--- config.mk ---
export PLATFORM = ihp-sg13g2
export DESIGN_NAME = alien_row_fetch_flat
export DESIGN_NICKNAME = d
export VERILOG_FILES = /design/src/rtl/alien_row_fetch_pkg.sv /design/src/rtl/alien_row_fetch_if.sv /design/src/rtl/alien_row_fetch_band_decode.sv /design/src/rtl/alien_row_fetch.sv /design/src/flat_wrapper.sv
export SDC_FILE = /design/constraint.sdc
export NUM_CORES = 1
export LEC_CHECK = 0
export BUFFER_PORTS_ARGS = -buffer_cell sg13g2_buf_4
export CAP_MARGIN = 25
export CORE_MARGIN = 17
export CORE_UTILIZATION = 60
export CTS_CLUSTER_DIAMETER = 120
export DETAILED_ROUTE_END_ITERATION = 8
export PLACE_DENSITY = 0.86
export SLEW_MARGIN = 20
export SYNTH_ARGS = -nofsm -noshare
export SYNTH_HDL_FRONTEND = slang
export SYNTH_HIERARCHICAL = 1
export SYNTH_SLANG_ARGS = --single-unit
--- constraint.sdc ---
create_clock -name clk -period 3.6 [get_ports clk]
set_input_delay 0.9 -clock clk [delete_from_list [all_inputs] [get_ports clk]]
set_output_delay 0.9 -clock clk [all_outputs]
set_load 0.02 [all_outputs]
--- src/rtl/alien_row_fetch_pkg.sv ---
`default_nettype none
// ============================================================================
//  Module   : invaders_pkg
//  Brief    : Shared sprite geometry, band width and FSM encoding.
//  Revision : 1.0
// ============================================================================
package invaders_pkg;

    localparam int SPRITE_ROWS = 12;
    localparam int SPRITE_W    = 12;
    localparam int BAND_W      = 3;
    localparam int ROW_IDX_W   = 4;

    typedef enum logic [2:0] {
        ST_IDLE  = 3'd0,
        ST_CALC  = 3'd1,
        ST_FETCH = 3'd2,
        ST_DONE  = 3'd3,
        ST_EXT   = 3'd4
    } state_t;

    function automatic logic row_in_range(input logic [ROW_IDX_W-1:0] idx);
        return idx < ROW_IDX_W'(SPRITE_ROWS);
    endfunction

endpackage
`default_nettype wire

--- src/rtl/alien_row_fetch_if.sv ---
`default_nettype none
// ============================================================================
//  Module   : alien_row_fetch_if
//  Brief    : Line request, sprite ROM and secondary requester signals.
//  Revision : 1.0
// ============================================================================
interface alien_row_fetch_if #(
    parameter int Y_WIDTH = 10
) ();
    import invaders_pkg::*;

    logic                 line_start;
    logic [Y_WIDTH-1:0]   vpos;
    logic [Y_WIDTH-1:0]   form_y;
    logic [ROW_IDX_W-1:0] rom_row_index;
    logic [SPRITE_W-1:0]  rom_row_data;
    logic [SPRITE_W-1:0]  line_bits;
    logic [BAND_W-1:0]    line_band;
    logic                 line_hit;
    logic                 line_ready;
    logic                 ext_req;
    logic [ROW_IDX_W-1:0] ext_index;
    logic                 ext_gnt;
    logic [SPRITE_W-1:0]  ext_data;

    modport master (
        input  line_start, vpos, form_y, rom_row_data, ext_req, ext_index,
        output rom_row_index, line_bits, line_band, line_hit, line_ready,
               ext_gnt, ext_data
    );

    modport slave (
        output line_start, vpos, form_y, rom_row_data, ext_req, ext_index,
        input  rom_row_index, line_bits, line_band, line_hit, line_ready,
               ext_gnt, ext_data
    );
endinterface
`default_nettype wire

--- src/rtl/alien_row_fetch_band_decode.sv ---
`default_nettype none
// ============================================================================
//  Module   : alien_band_decode
//  Brief    : Maps a line offset from the formation top to band, sprite row, hit.
//  Revision : 1.0
// ============================================================================
module alien_band_decode
    import invaders_pkg::*;
#(
    parameter int Y_WIDTH        = 10,
    parameter int NUM_ROWS       = 5,
    parameter int ROW_PITCH_LOG2 = 5,
    parameter int SCALE_SHIFT    = 1
) (
    input  wire logic [Y_WIDTH-1:0]   vpos_i,
    input  wire logic [Y_WIDTH-1:0]   form_y_i,
    output logic      [BAND_W-1:0]    band_o,
    output logic      [ROW_IDX_W-1:0] srow_o,
    output logic                      hit_o
);
    localparam logic [Y_WIDTH:0] LIMIT = (Y_WIDTH+1)'(NUM_ROWS << ROW_PITCH_LOG2);

    logic [Y_WIDTH:0]          w_dy;
    logic [ROW_PITCH_LOG2-1:0] w_sr;

    // One extra bit so the subtraction's sign bit marks lines above the formation.
    assign w_dy   = {1'b0, vpos_i} - {1'b0, form_y_i};
    assign w_sr   = w_dy[ROW_PITCH_LOG2-1:0] >> SCALE_SHIFT;
    assign band_o = BAND_W'(w_dy >> ROW_PITCH_LOG2);
    assign srow_o = ROW_IDX_W'(w_sr);
    assign hit_o  = !w_dy[Y_WIDTH] && (w_dy < LIMIT) && (int'(w_sr) < SPRITE_ROWS);

endmodule
`default_nettype wire

--- src/rtl/alien_row_fetch.sv ---
`default_nettype none
// ============================================================================
//  Module   : alien_row_fetch
//  Brief    : Per-scanline alien sprite row fetch with a secondary ROM requester.
//  Revision : 1.0
// ============================================================================
module alien_row_fetch
    import invaders_pkg::*;
#(
    parameter int Y_WIDTH        = 10,
    parameter int NUM_ROWS       = 5,
    parameter int ROW_PITCH_LOG2 = 5,
    parameter int SCALE_SHIFT    = 1
) (
    input  wire logic          clk,
    input  wire logic          rst_n,
    alien_row_fetch_if.master  bus
);
    state_t               state_q;
    logic [Y_WIDTH-1:0]   vpos_q, form_y_q, pend_vpos_q, pend_form_y_q;
    logic                 pend_q, hit_q, ext_oob_q, ext_phase_q;
    logic [BAND_W-1:0]    band_q, line_band_q;
    logic [ROW_IDX_W-1:0] rom_row_index_q;
    logic [SPRITE_W-1:0]  hold_q, line_bits_q, ext_data_q;
    logic                 line_hit_q, line_ready_q, ext_gnt_q;

    logic [BAND_W-1:0]    w_band;
    logic [ROW_IDX_W-1:0] w_srow;
    logic                 w_hit;

    alien_band_decode #(
        .Y_WIDTH        (Y_WIDTH),
        .NUM_ROWS       (NUM_ROWS),
        .ROW_PITCH_LOG2 (ROW_PITCH_LOG2),
        .SCALE_SHIFT    (SCALE_SHIFT)
    ) u_decode (
        .vpos_i   (vpos_q),
        .form_y_i (form_y_q),
        .band_o   (w_band),
        .srow_o   (w_srow),
        .hit_o    (w_hit)
    );

    always_ff @(posedge clk or negedge rst_n) begin
        if (!rst_n) begin
            state_q         <= ST_IDLE;
            vpos_q          <= '0;
            form_y_q        <= '0;
            pend_q          <= 1'b0;
            pend_vpos_q     <= '0;
            pend_form_y_q   <= '0;
            hit_q           <= 1'b0;
            band_q          <= '0;
            hold_q          <= '0;
            ext_oob_q       <= 1'b0;
            ext_phase_q     <= 1'b0;
            rom_row_index_q <= '0;
            line_bits_q     <= '0;
            line_band_q     <= '0;
            line_hit_q      <= 1'b0;
            line_ready_q    <= 1'b0;
            ext_gnt_q       <= 1'b0;
            ext_data_q      <= '0;
        end else begin
            line_ready_q <= 1'b0;
            ext_gnt_q    <= 1'b0;

            // A line start that cannot be taken now waits in a single slot; newest wins.
            if (state_q != ST_IDLE && bus.line_start) begin
                pend_q        <= 1'b1;
                pend_vpos_q   <= bus.vpos;
                pend_form_y_q <= bus.form_y;
            end

            case (state_q)
                ST_IDLE: begin
                    if (bus.line_start) begin
                        vpos_q   <= bus.vpos;
                        form_y_q <= bus.form_y;
                        pend_q   <= 1'b0;
                        state_q  <= ST_CALC;
                    end else if (pend_q) begin
                        vpos_q   <= pend_vpos_q;
                        form_y_q <= pend_form_y_q;
                        pend_q   <= 1'b0;
                        state_q  <= ST_CALC;
                    end else if (bus.ext_req && !ext_gnt_q) begin
                        rom_row_index_q <= row_in_range(bus.ext_index) ? bus.ext_index : '0;
                        ext_oob_q       <= !row_in_range(bus.ext_index);
                        ext_phase_q     <= 1'b0;
                        state_q         <= ST_EXT;
                    end
                end
                ST_CALC: begin
                    band_q          <= w_band;
                    hit_q           <= w_hit;
                    rom_row_index_q <= w_hit ? w_srow : '0;
                    state_q         <= ST_FETCH;
                end
                ST_FETCH: begin
                    hold_q  <= bus.rom_row_data;
                    state_q <= ST_DONE;
                end
                ST_DONE: begin
                    line_bits_q     <= hit_q ? hold_q : '0;
                    line_band_q     <= hit_q ? band_q : '0;
                    line_hit_q      <= hit_q;
                    line_ready_q    <= 1'b1;
                    rom_row_index_q <= '0;
                    state_q         <= ST_IDLE;
                end
                ST_EXT: begin
                    // First cycle samples the ROM, second publishes data with the grant.
                    if (!ext_phase_q) begin
                        hold_q      <= ext_oob_q ? '0 : bus.rom_row_data;
                        ext_phase_q <= 1'b1;
                    end else begin
                        ext_data_q      <= hold_q;
                        ext_gnt_q       <= 1'b1;
                        ext_phase_q     <= 1'b0;
                        rom_row_index_q <= '0;
                        state_q         <= ST_IDLE;
                    end
                end
                default: state_q <= ST_IDLE;
            endcase
        end
    end

    assign bus.rom_row_index = rom_row_index_q;
    assign bus.line_bits     = line_bits_q;
    assign bus.line_band     = line_band_q;
    assign bus.line_hit      = line_hit_q;
    assign bus.line_ready    = line_ready_q;
    assign bus.ext_gnt       = ext_gnt_q;
    assign bus.ext_data      = ext_data_q;

endmodule
`default_nettype wire

--- src/flat_wrapper.sv ---
// flat-port wrapper written by rule: the top's interface ports become plain ports
module alien_row_fetch_flat import invaders_pkg::*;
#(
    parameter int Y_WIDTH        = 10,
    parameter int NUM_ROWS       = 5,
    parameter int ROW_PITCH_LOG2 = 5,
    parameter int SCALE_SHIFT    = 1
)
  (clk, rst_n, bus_line_start, bus_vpos, bus_form_y, bus_rom_row_data, bus_ext_req, bus_ext_index, bus_rom_row_index, bus_line_bits, bus_line_band, bus_line_hit, bus_line_ready, bus_ext_gnt, bus_ext_data);
  alien_row_fetch_if #(.Y_WIDTH(Y_WIDTH)) bus_i ();
  input  wire logic clk;
  input  wire logic rst_n;
  input wire logic [$bits(bus_i.line_start)-1:0] bus_line_start;
  input wire logic [$bits(bus_i.vpos)-1:0] bus_vpos;
  input wire logic [$bits(bus_i.form_y)-1:0] bus_form_y;
  input wire logic [$bits(bus_i.rom_row_data)-1:0] bus_rom_row_data;
  input wire logic [$bits(bus_i.ext_req)-1:0] bus_ext_req;
  input wire logic [$bits(bus_i.ext_index)-1:0] bus_ext_index;
  output wire logic [$bits(bus_i.rom_row_index)-1:0] bus_rom_row_index;
  output wire logic [$bits(bus_i.line_bits)-1:0] bus_line_bits;
  output wire logic [$bits(bus_i.line_band)-1:0] bus_line_band;
  output wire logic [$bits(bus_i.line_hit)-1:0] bus_line_hit;
  output wire logic [$bits(bus_i.line_ready)-1:0] bus_line_ready;
  output wire logic [$bits(bus_i.ext_gnt)-1:0] bus_ext_gnt;
  output wire logic [$bits(bus_i.ext_data)-1:0] bus_ext_data;
  assign bus_i.line_start = bus_line_start;
  assign bus_i.vpos = bus_vpos;
  assign bus_i.form_y = bus_form_y;
  assign bus_i.rom_row_data = bus_rom_row_data;
  assign bus_i.ext_req = bus_ext_req;
  assign bus_i.ext_index = bus_ext_index;
  assign bus_rom_row_index = bus_i.rom_row_index;
  assign bus_line_bits = bus_i.line_bits;
  assign bus_line_band = bus_i.line_band;
  assign bus_line_hit = bus_i.line_hit;
  assign bus_line_ready = bus_i.line_ready;
  assign bus_ext_gnt = bus_i.ext_gnt;
  assign bus_ext_data = bus_i.ext_data;
  alien_row_fetch #(.Y_WIDTH(Y_WIDTH), .NUM_ROWS(NUM_ROWS), .ROW_PITCH_LOG2(ROW_PITCH_LOG2), .SCALE_SHIFT(SCALE_SHIFT)) u_core (.clk(clk), .rst_n(rst_n), .bus(bus_i));
endmodule
## Word level (Yosys, flattened, before mapping)

Cells that the tools add are included.
Widths: inputs -> output; s select.

- Muxes and demuxes: 33
- Reduce and logical (&&, ||, !) cells: 20
- Eq/ne operators: 10
- Add/subtract/negate cells: 1
- Bitwise logic cells: 2
- Magnitude comparators: 3

Operators with widths:

| operator | count |
|---|---|
| $mux 10 | 4 |
| $mux 12 | 3 |
| $mux 4 | 6 |
| $pmux 12 s2 | 1 |
| $pmux 4 s4 | 1 |
| $mux 3 | 5 |
| $pmux 3 s4 | 1 |
| $lt 11x8->1 const B | 1 |
| $mux 1 | 11 |
| $sub 10x10->11 | 1 |
| $lt 4x4->1 const B | 2 |
| $reduce_and 2->1 | 4 |
| $reduce_and 4->1 | 2 |
| $eq 3x2->1 const B | 2 |
| $ne 2x2->1 const B | 3 |
| $reduce_bool 2->1 | 3 |
| $reduce_and 5->1 | 1 |
| $logic_and 1x1->1 | 4 |
| $ne 2x1->1 const B | 2 |
| $ne 4x2->1 const B | 1 |
| $reduce_bool 4->1 | 1 |
| $eq 3x1->1 const B | 1 |
| $eq 3x3->1 const B | 1 |
| $logic_not 1->1 | 3 |
| other kinds (4) | 5 |

- Flip-flop bits (word level): 96

## Longest topological paths before layout

Gate-level depths: netlist of run 1.

- Word-level depth: 6
- Depth in mapped cells: 13
- Mapped depth without buffers: 12

## Cells and area by module

Netlist of run 1, hierarchy kept.

By module, submodules not included:

| module | cells an instance | seq. area each (µm²) | area each (µm²) | times used |
|---|---|---|---|---|
| alien_row_fetch | 358 | 4,702.9 | 7,533.4 | 1 |
| alien_band_decode | 99 | 0.0 | 983.3 | 1 |

## Least setup slack after synthesis of run 1

Ideal clock, no wire load.

- Path type: flip-flop to flip-flop
- Start point: register u_core.form_y_q[0]
- End point: register u_core.rom_row_index_q[0], in the netlist u_core/bus.rom_row_index[0]
- Slack: 1,739 ps
- Required time: 3,481 ps
- Stages on the path, launching flop included: 14
- Arrival time: 1,743 ps
- Path buffers: 1
- Cell sequence: dfrbpq_1 nor2b_2 a221oi_1 a22oi_1 nand2_1 o21ai_1 buf_2 mux2_1 mux2_1 a221oi_1 nor2b_1 and3_1 a21o_1 mux2_1

- Longest elaborated chain between the ends: 6

Ends and longest elaborated chain:

| item | RTL line | source |
|---|---|---|
| start: declaration | alien_row_fetch.sv:20 | `logic [Y_WIDTH-1:0] vpos_q, form_y_q, pend_vpos_q, pend_form_y_q;` |
| start signal: assignment | alien_row_fetch.sv:79 | `form_y_q <= bus.form_y;` |
| start signal: assignment | alien_row_fetch.sv:84 | `form_y_q <= pend_form_y_q;` |
| $sub 10x10->11 * | alien_row_fetch_band_decode.sv:27 | `assign w_dy = {1'b0, vpos_i} - {1'b0, form_y_i};` |
| $lt 11x8->1 or $logic_not 1->1 (tied branches) | alien_row_fetch_band_decode.sv:31 | `assign hit_o = !w_dy[Y_WIDTH] && (w_dy < LIMIT) && (int'(w_sr) < SPRITE_ROWS);` |
| $logic_and 1x1->1 | alien_row_fetch_band_decode.sv:31 |  |
| $logic_and 1x1->1 * | alien_row_fetch_band_decode.sv:31 |  |
| via u_core.w_hit | alien_row_fetch.sv:29 | `logic w_hit;` |
| $mux 4 * | alien_row_fetch.sv:97 | `rom_row_index_q <= w_hit ? w_srow : '0;` |
| $pmux 4 s4 * | alien_row_fetch.sv:75 | `case (state_q)` |
| end signal: assignment | alien_row_fetch.sv:88 | `rom_row_index_q <= row_in_range(bus.ext_index) ? bus.ext_index : '0;` |
| end signal: assignment | alien_row_fetch.sv:97 |  |
| end: declaration | alien_row_fetch.sv:23 | `logic [ROW_IDX_W-1:0] rom_row_index_q;` |

Mark *: on every way through the listed nets, which the timed path passes. The rest lies on a longest branch.
A chain may end at the register's enable or synchronous reset.

## Worst setup path in the final report of run 1

Same ends and word-level chain as after synthesis.

==> flow_summary.toml, run 1 <==
[power_and_ir_drop]
leakage_nw = 320
p_per_area_nw_per_um2 = 418
vdd_ir_drop_max_v = 0.00350

[clocking]
cts_max_path_buffers = 2
clock_latency_ps = 330
cts_buffers = 17
cts-resized-gates = 0
cts_tree = "built"
holdBufCountCts = 0
clk_pin_slew_ps = 40
cts_setup_buffers = 0
htree_levels = 4
clock-root-buffer = "buf_4"
clock_sinks = 96

[layout]
drive_gt1_frac = 0.174
fillers = 584
regArea_um2 = 4700
multiInputGateArea_um2 = 3520
stdcell_count = 563
nNetsFinal = 605
syn2layout_area_growth_pct = 17.7
antennaDiodeCount = 0

[setup_path]
path_max_fanout = 6
cpLargestDelayFamily = "compound AO/OA/AOI/OAI gates"
crit_path_top_delay_cell = "o21ai_1"
crit_arrival_ps = 2510
critPathBufInv = 0
path_depth = 12
rr_worst_depth = 12
cp_cell_sequence = "nor2b_2 > a221oi_1 > a22oi_1 > nand2_1 > o21ai_1 > mux2_1 > mux2_1 > a221oi_1 > nor2b_1 > and3_1 > a21o_1 > mux2_1"
end_kind = "register"
worstPathRequired_ps = 3820
path_class = "reg2reg"
start_kind = "register"
cp_common_cell = "mux2_1"
slowest_delay_ps = 350

[sta]
tightest_slew_ps = 380
slew-limit-headroom = 0.848
drv_slew = 0
setup_violations = 0
min_period_ps = 2290
fanout_violations = 1
whs_ps = 286
skew_ps = 6.03
rsz0062_at_grt = "no"
tns_ps = 0
hold_violations = 0
fmax_mhz = 436
finalCritPeriodShare = 0.637

[yosys]
synth_compound_area_frac = 0.105
synth_warnings = 5
synth_area_leaders = "dfrbpq_1, mux2_1, o21ai_1, nand2_1, nor2b_1"
post-synth-top-count-cell = "dfrbpq_1"
muxShareOfSynthArea = 0.124
synth.cell_area_um2 = 8520
synth.distinct_cells = 33
yosys.area_share.simple = 0.164
synth_comb_area_leader = "simple AND/OR/NAND/NOR gates"
ys_seq_area_frac = 0.552
yosys.area.top_type = "dfrbpq_1"
synthXorXnorAreaFrac = 0.0205
yosys.area.top_type_share = 0.552
synth.net_count = 497
avgSynthCellArea_um2 = 18.6
synth_ff_type = "dfrbpq_1"
syn_inst = 457
ys_ff_latch = 96
synth_common_cells = "dfrbpq_1, nand2_1, mux2_1"

[routing]
firstDrtPassIters = 4
drt-total-wl_mm = 14.9
dr.first_iter.drc_count = 242
ant_nets = 0
drc = 0
wl_per_cell_um = 26.4
via_per_inst = 6.30
vias = 3547

[placed_design]
gp_congestion = 0.524
dpl.hpwl_mm = 11.7
port-buffer-count = 73
dp.cells = 546

[floorplanning]
fp.coreArea_um2 = 13900
die_area_um2 = 23500
ios = 74
start_util = 0.613
num_rows = 31
fp.dieH_um = 153
die_width_um = 153
tap-cell-count = 0

[grt]
grt_max_degree = 17
track_usage = 0.0893
antenna_found_initial = 0
grt_pass1_vias = 3605
grt_pass1_wl_mm = 23.9
grt-ovfl-total = 0

[status]
violations = "fanout limit"
outcome = "complete, but fails checks"

[run]
maxCapViolCount = 0

[worst_hold_path]
hold_depth = 2
min_path_type = "reg2reg"
## power breakdown
group	switching [W]	total [W]	internal, W
clock	0.000251	0.000586	0.000335
combinational	0.000654	0.00134	0.000686
sequential	0.000218	0.00227	0.00205
## cell type report
| cell class | instances | area share |
|---|---|---|
| multi-input cells | 325 | 0.351 |
| repair buffers | 113 | 0.135 |
| inverters | 12 | 0.00651 |
| flip-flops and latches | 96 | 0.469 |
| clock buffers | 17 | 0.0391 |
## per-layer routing
metal   global-route usage  up-vias  wire length [um]
Metal3               0.126       74              5930
Metal2               0.246     1625              8580
Metal1                   -     1848                 -
Metal4                   0        0               351
Metal5                   0        -                 0
## per-stage QoR
stage / setup WS, ps / total power (W) / utilization / area, um^2
2_1_floorplan: 1740 / 0.00321 / - / 8520
3_3_place_gp: 1470 / 0.00353 / 0.694 / 9640
3_5_place_dp: 1350 / 0.00361 / 0.694 / 9640
4_1_cts: 1340 / 0.00421 / 0.722 / 10000
5_1_grt: 1130 / 0.00441 / 0.722 / 10000
6_report: 1310 / 0.00419 / 0.722 / 10000
## flip-flops by register name, summed over array words and instances, names as in the netlist
signal	cells
u_core/bus.ext_data	12
u_core/bus.line_bits	12
u_core/hold_q	12
u_core/form_y_q	10
u_core/pend_form_y_q	10
u_core/pend_vpos_q	10
u_core/vpos_q	10
u_core/bus.rom_row_index	4
u_core/band_q	3
u_core/bus.line_band	3
u_core/state_q	3
u_core/bus.ext_gnt	1
u_core/bus.line_hit	1
u_core/bus.line_ready	1
u_core/ext_oob_q	1
u_core/ext_phase_q	1
u_core/hit_q	1
u_core/pend_q	1
## placed cells by master (no fill, tap or decap), types with 13 or more instances in the layout
cell      synthesis  final
nand2b_1         13     13
buf_1            10     40
dfrbpq_1         96     96
a21oi_1          27     27
buf_8             1     16
nand2_1          62     62
o21ai_1          54     54
nor2b_1          31     31
and2_1           18     18
mux2_1           58     58
buf_4             3     74
## path summary, 6_finish.rpt
kind	end	from	slack, ps
min	u_core/bus.line_bits[6]	u_core/bus.line_bits[6]	290
min in group asynchronous	u_core/hold_q[0]	rst_n	770
min reg2reg	u_core/bus.line_bits[6]	u_core/bus.line_bits[6]	290
max reg2reg	u_core/bus.rom_row_index[0]	u_core/form_y_q[0]	1310
max in group asynchronous	u_core/vpos_q[7]	rst_n	2090
max	u_core/bus.rom_row_index[0]	u_core/form_y_q[0]	1310
## logic make-up after synthesis
logic type,after synthesis
AO/OA/AOI/OAI,93
XOR/XNOR,12
buffers and inverters,36
flip-flops,96
multiplexers,58
AND/OR/NAND/NOR,162
## worst reg2reg max path, stage by stage (launching register included)
cell	delay, ps
dfrbpq_1	180
nor2b_2	160
a221oi_1	100
a22oi_1	140
nand2_1	140
o21ai_1	350
mux2_1	240
mux2_1	120
a221oi_1	190
nor2b_1	230
and3_1	160
a21o_1	70
mux2_1	100
No activity file was read; power rests on OpenSTA's default activity.
==> inputs of run 2 (changes only) <==
ABC_AREA = 1   (was unset)
CORE_UTILIZATION = 56   (was 60)
PLACE_DENSITY = 0.81   (was 0.86)
clock period = 2.2 ns   (was 3.6 ns; I/O delays follow)
==> flow_summary.toml, run 2 <==
[floorplanning]
tap-cell-count = 0
start_util = 0.579
die_width_um = 155
die_area_um2 = 23900
num_rows = 31
fp.dieH_um = 155
ios = 74
fp.coreArea_um2 = 14100

[layout]
drive_gt1_frac = 0.198
nNetsFinal = 634
fillers = 633
final_common_cell = "dfrbpq_1"
antennaDiodeCount = 0
layout_common_cells = "dfrbpq_1, nand2_1, buf_4"
syn2layout_area_growth_pct = 19.1

[yosys]
ys_ff_latch = 96
post-synth-top-count-cell = "dfrbpq_1"
synth.cell_area_um2 = 8140
yosys.area.top_type = "dfrbpq_1"
synth.distinct_cells = 24
synth_area_leaders = "dfrbpq_1, o21ai_1, nand2_1, mux2_1, nand3_1"
synth_common_cells = "dfrbpq_1, nand2_1, o21ai_1"
yosys.area.top_type_share = 0.578
syn_inst = 476
synth.net_count = 516
synth_warnings = 5
synth_ff_type = "dfrbpq_1"
ys_seq_area_frac = 0.578
avgSynthCellArea_um2 = 17.1

[sta]
setup_violations = 0
skew_ps = 4.60
tightest_slew_ps = 304
finalCritPeriodShare = 0.766
rsz0062_at_grt = "no"
drv_slew = 0
min_period_ps = 1690
slew-limit-headroom = 0.879
hold_violations = 0
finalWorstSetupSlack_ps = 515
fanout_violations = 1
fmax_mhz = 593
tns_ps = 0

[placed_design]
port-buffer-count = 73
dpl.hpwl_mm = 10.4
pre_cts_slack_ps = 522
gp_congestion = 0.471

[status]
outcome = "complete, but fails checks"
violations = "fanout limit"

[clocking]
cts_tree = "built"
clock-root-buffer = "buf_4"
cts-resized-gates = 0
cts_setup_buffers = 0
cts_buffers = 17
clock_sinks = 96
holdBufCountCts = 0
clk_pin_slew_ps = 30
clock_latency_ps = 340
htree_levels = 4
cts_max_path_buffers = 2

[setup_path]
end_kind = "register"
crit_path_top_delay_cell = "dfrbpq_1"
worstPathRequired_ps = 2420
cp_cell_sequence = "inv_4 > nor2_2 > o21ai_1 > nand2_1 > nand2_2 > nand2_2 > nand3_1 > nand3_1 > nand2_1 > nand2b_1 > nand3_1 > a21oi_1 > nand2_2 > nor2_2 > nand3_1 > nand2_1 > nand2_1 > nand2_1"
crit_arrival_ps = 1910
path_max_fanout = 5
slowest_delay_ps = 210
path_class = "reg2reg"
start_kind = "register"
cp_common_cell = "nand2_1"

[grt]
grt_pass1_wl_mm = 21.6
antenna_found_initial = 0
grt_pass1_vias = 3530
track_usage = 0.0791
grt-ovfl-total = 0
grt_max_degree = 17

[routing]
vias = 3442
wl_per_cell_um = 22.3
via_per_inst = 5.81
ant_nets = 0
drt-total-wl_mm = 13.2
dr.first_iter.drc_count = 231
firstDrtPassIters = 5
drc = 0

[worst_hold_path]
min_path_type = "reg2reg"

[power_and_ir_drop]
leakage_nw = 348
p_per_area_nw_per_um2 = 677
vdd_ir_drop_max_v = 0.0138

[run]
maxCapViolCount = 0
run 2: cell types whose count changed in the layout (fill, tap and decap cells not counted), sizes merged, moves of 5 or more:
cell	previous run	this run
and2	18	1
nor2b	33	2
inv	12	42
nand2	63	92
buf	130	136
nand2b	14	26
nand3	8	32
a221oi	5	0
mux2	58	17
nor2	12	35
o21ai	54	70
run 2: cell type report:
type | count | area [um^2] | share of cell area
inverters | 42 | 238 | 0.0245
clock buffers | 17 | 392 | 0.0404
flip-flops and latches | 96 | 4700 | 0.485
repair buffers | 119 | 1400 | 0.144
multi-input cells | 318 | 2960 | 0.306
run 2: critical path, delay by kind of cell, from the launching register on:
family                 cells  cell delay [ps]
AND/OR/NAND/NOR           15             1120
buffers and inverters      1               30
flip-flops                 1              210
AO/OA/AOI/OAI              2              210
run 2: through the flow:
stage	hold WS, ps	cell area, um^2	utilization	total power, W	instances
after floorplan	267	8140	-	0.00506	476
after global placement	279	9300	0.662	0.00556	575
after CTS	294	9700	0.690	0.00661	592
after detailed placement	282	9300	0.662	0.00564	575
after global routing	310	9700	0.690	0.00696	592
final	291	9700	0.690	0.00656	592
run 2: kinds of logic after synthesis:
family | count (synthesis) | share of synthesized area
flops | 96 | 0.578
mux | 17 | 0.0379
buf+inv | 62 | 0.0582
simple gates | 190 | 0.193
xor+xnor | 11 | 0.0196
compound gates | 100 | 0.114
run 2: worst paths after layout:
kind | startpoint | endpoint | slack (ps) | cells after the start
max in group asynchronous | rst_n | u_core/pend_form_y_q[5] | 1230 | 4
max reg2reg | u_core/form_y_q[0] | u_core/bus.rom_row_index[1] | 510 | 18
min in group asynchronous | rst_n | u_core/pend_vpos_q[2] | 430 | 1
min | u_core/bus.ext_data[7] | u_core/bus.ext_data[7] | 290 | 2
max | u_core/form_y_q[0] | u_core/bus.rom_row_index[1] | 510 | 18
min reg2reg | u_core/bus.ext_data[7] | u_core/bus.ext_data[7] | 290 | 2
run 2: routing by layer:
layer   share of wire  routed length (um)  GRT usage  up-vias
Metal4          0.027                 359    0.00134        0
Metal1              -                   -          -     1867
Metal2           0.54                7160      0.206     1521
Metal3           0.43                5680      0.119       54
Metal5              0                   0          0        -
run 2: power breakdown:
group / internal [W] / total, W / switching (W)
Sequential: 0.00335 / 0.00362 / 0.000269
Combinational: 0.000868 / 0.00199 / 0.00112
Clock: 0.000549 / 0.000952 / 0.000404
Total: 0.00477 / 0.00656 / 0.00179
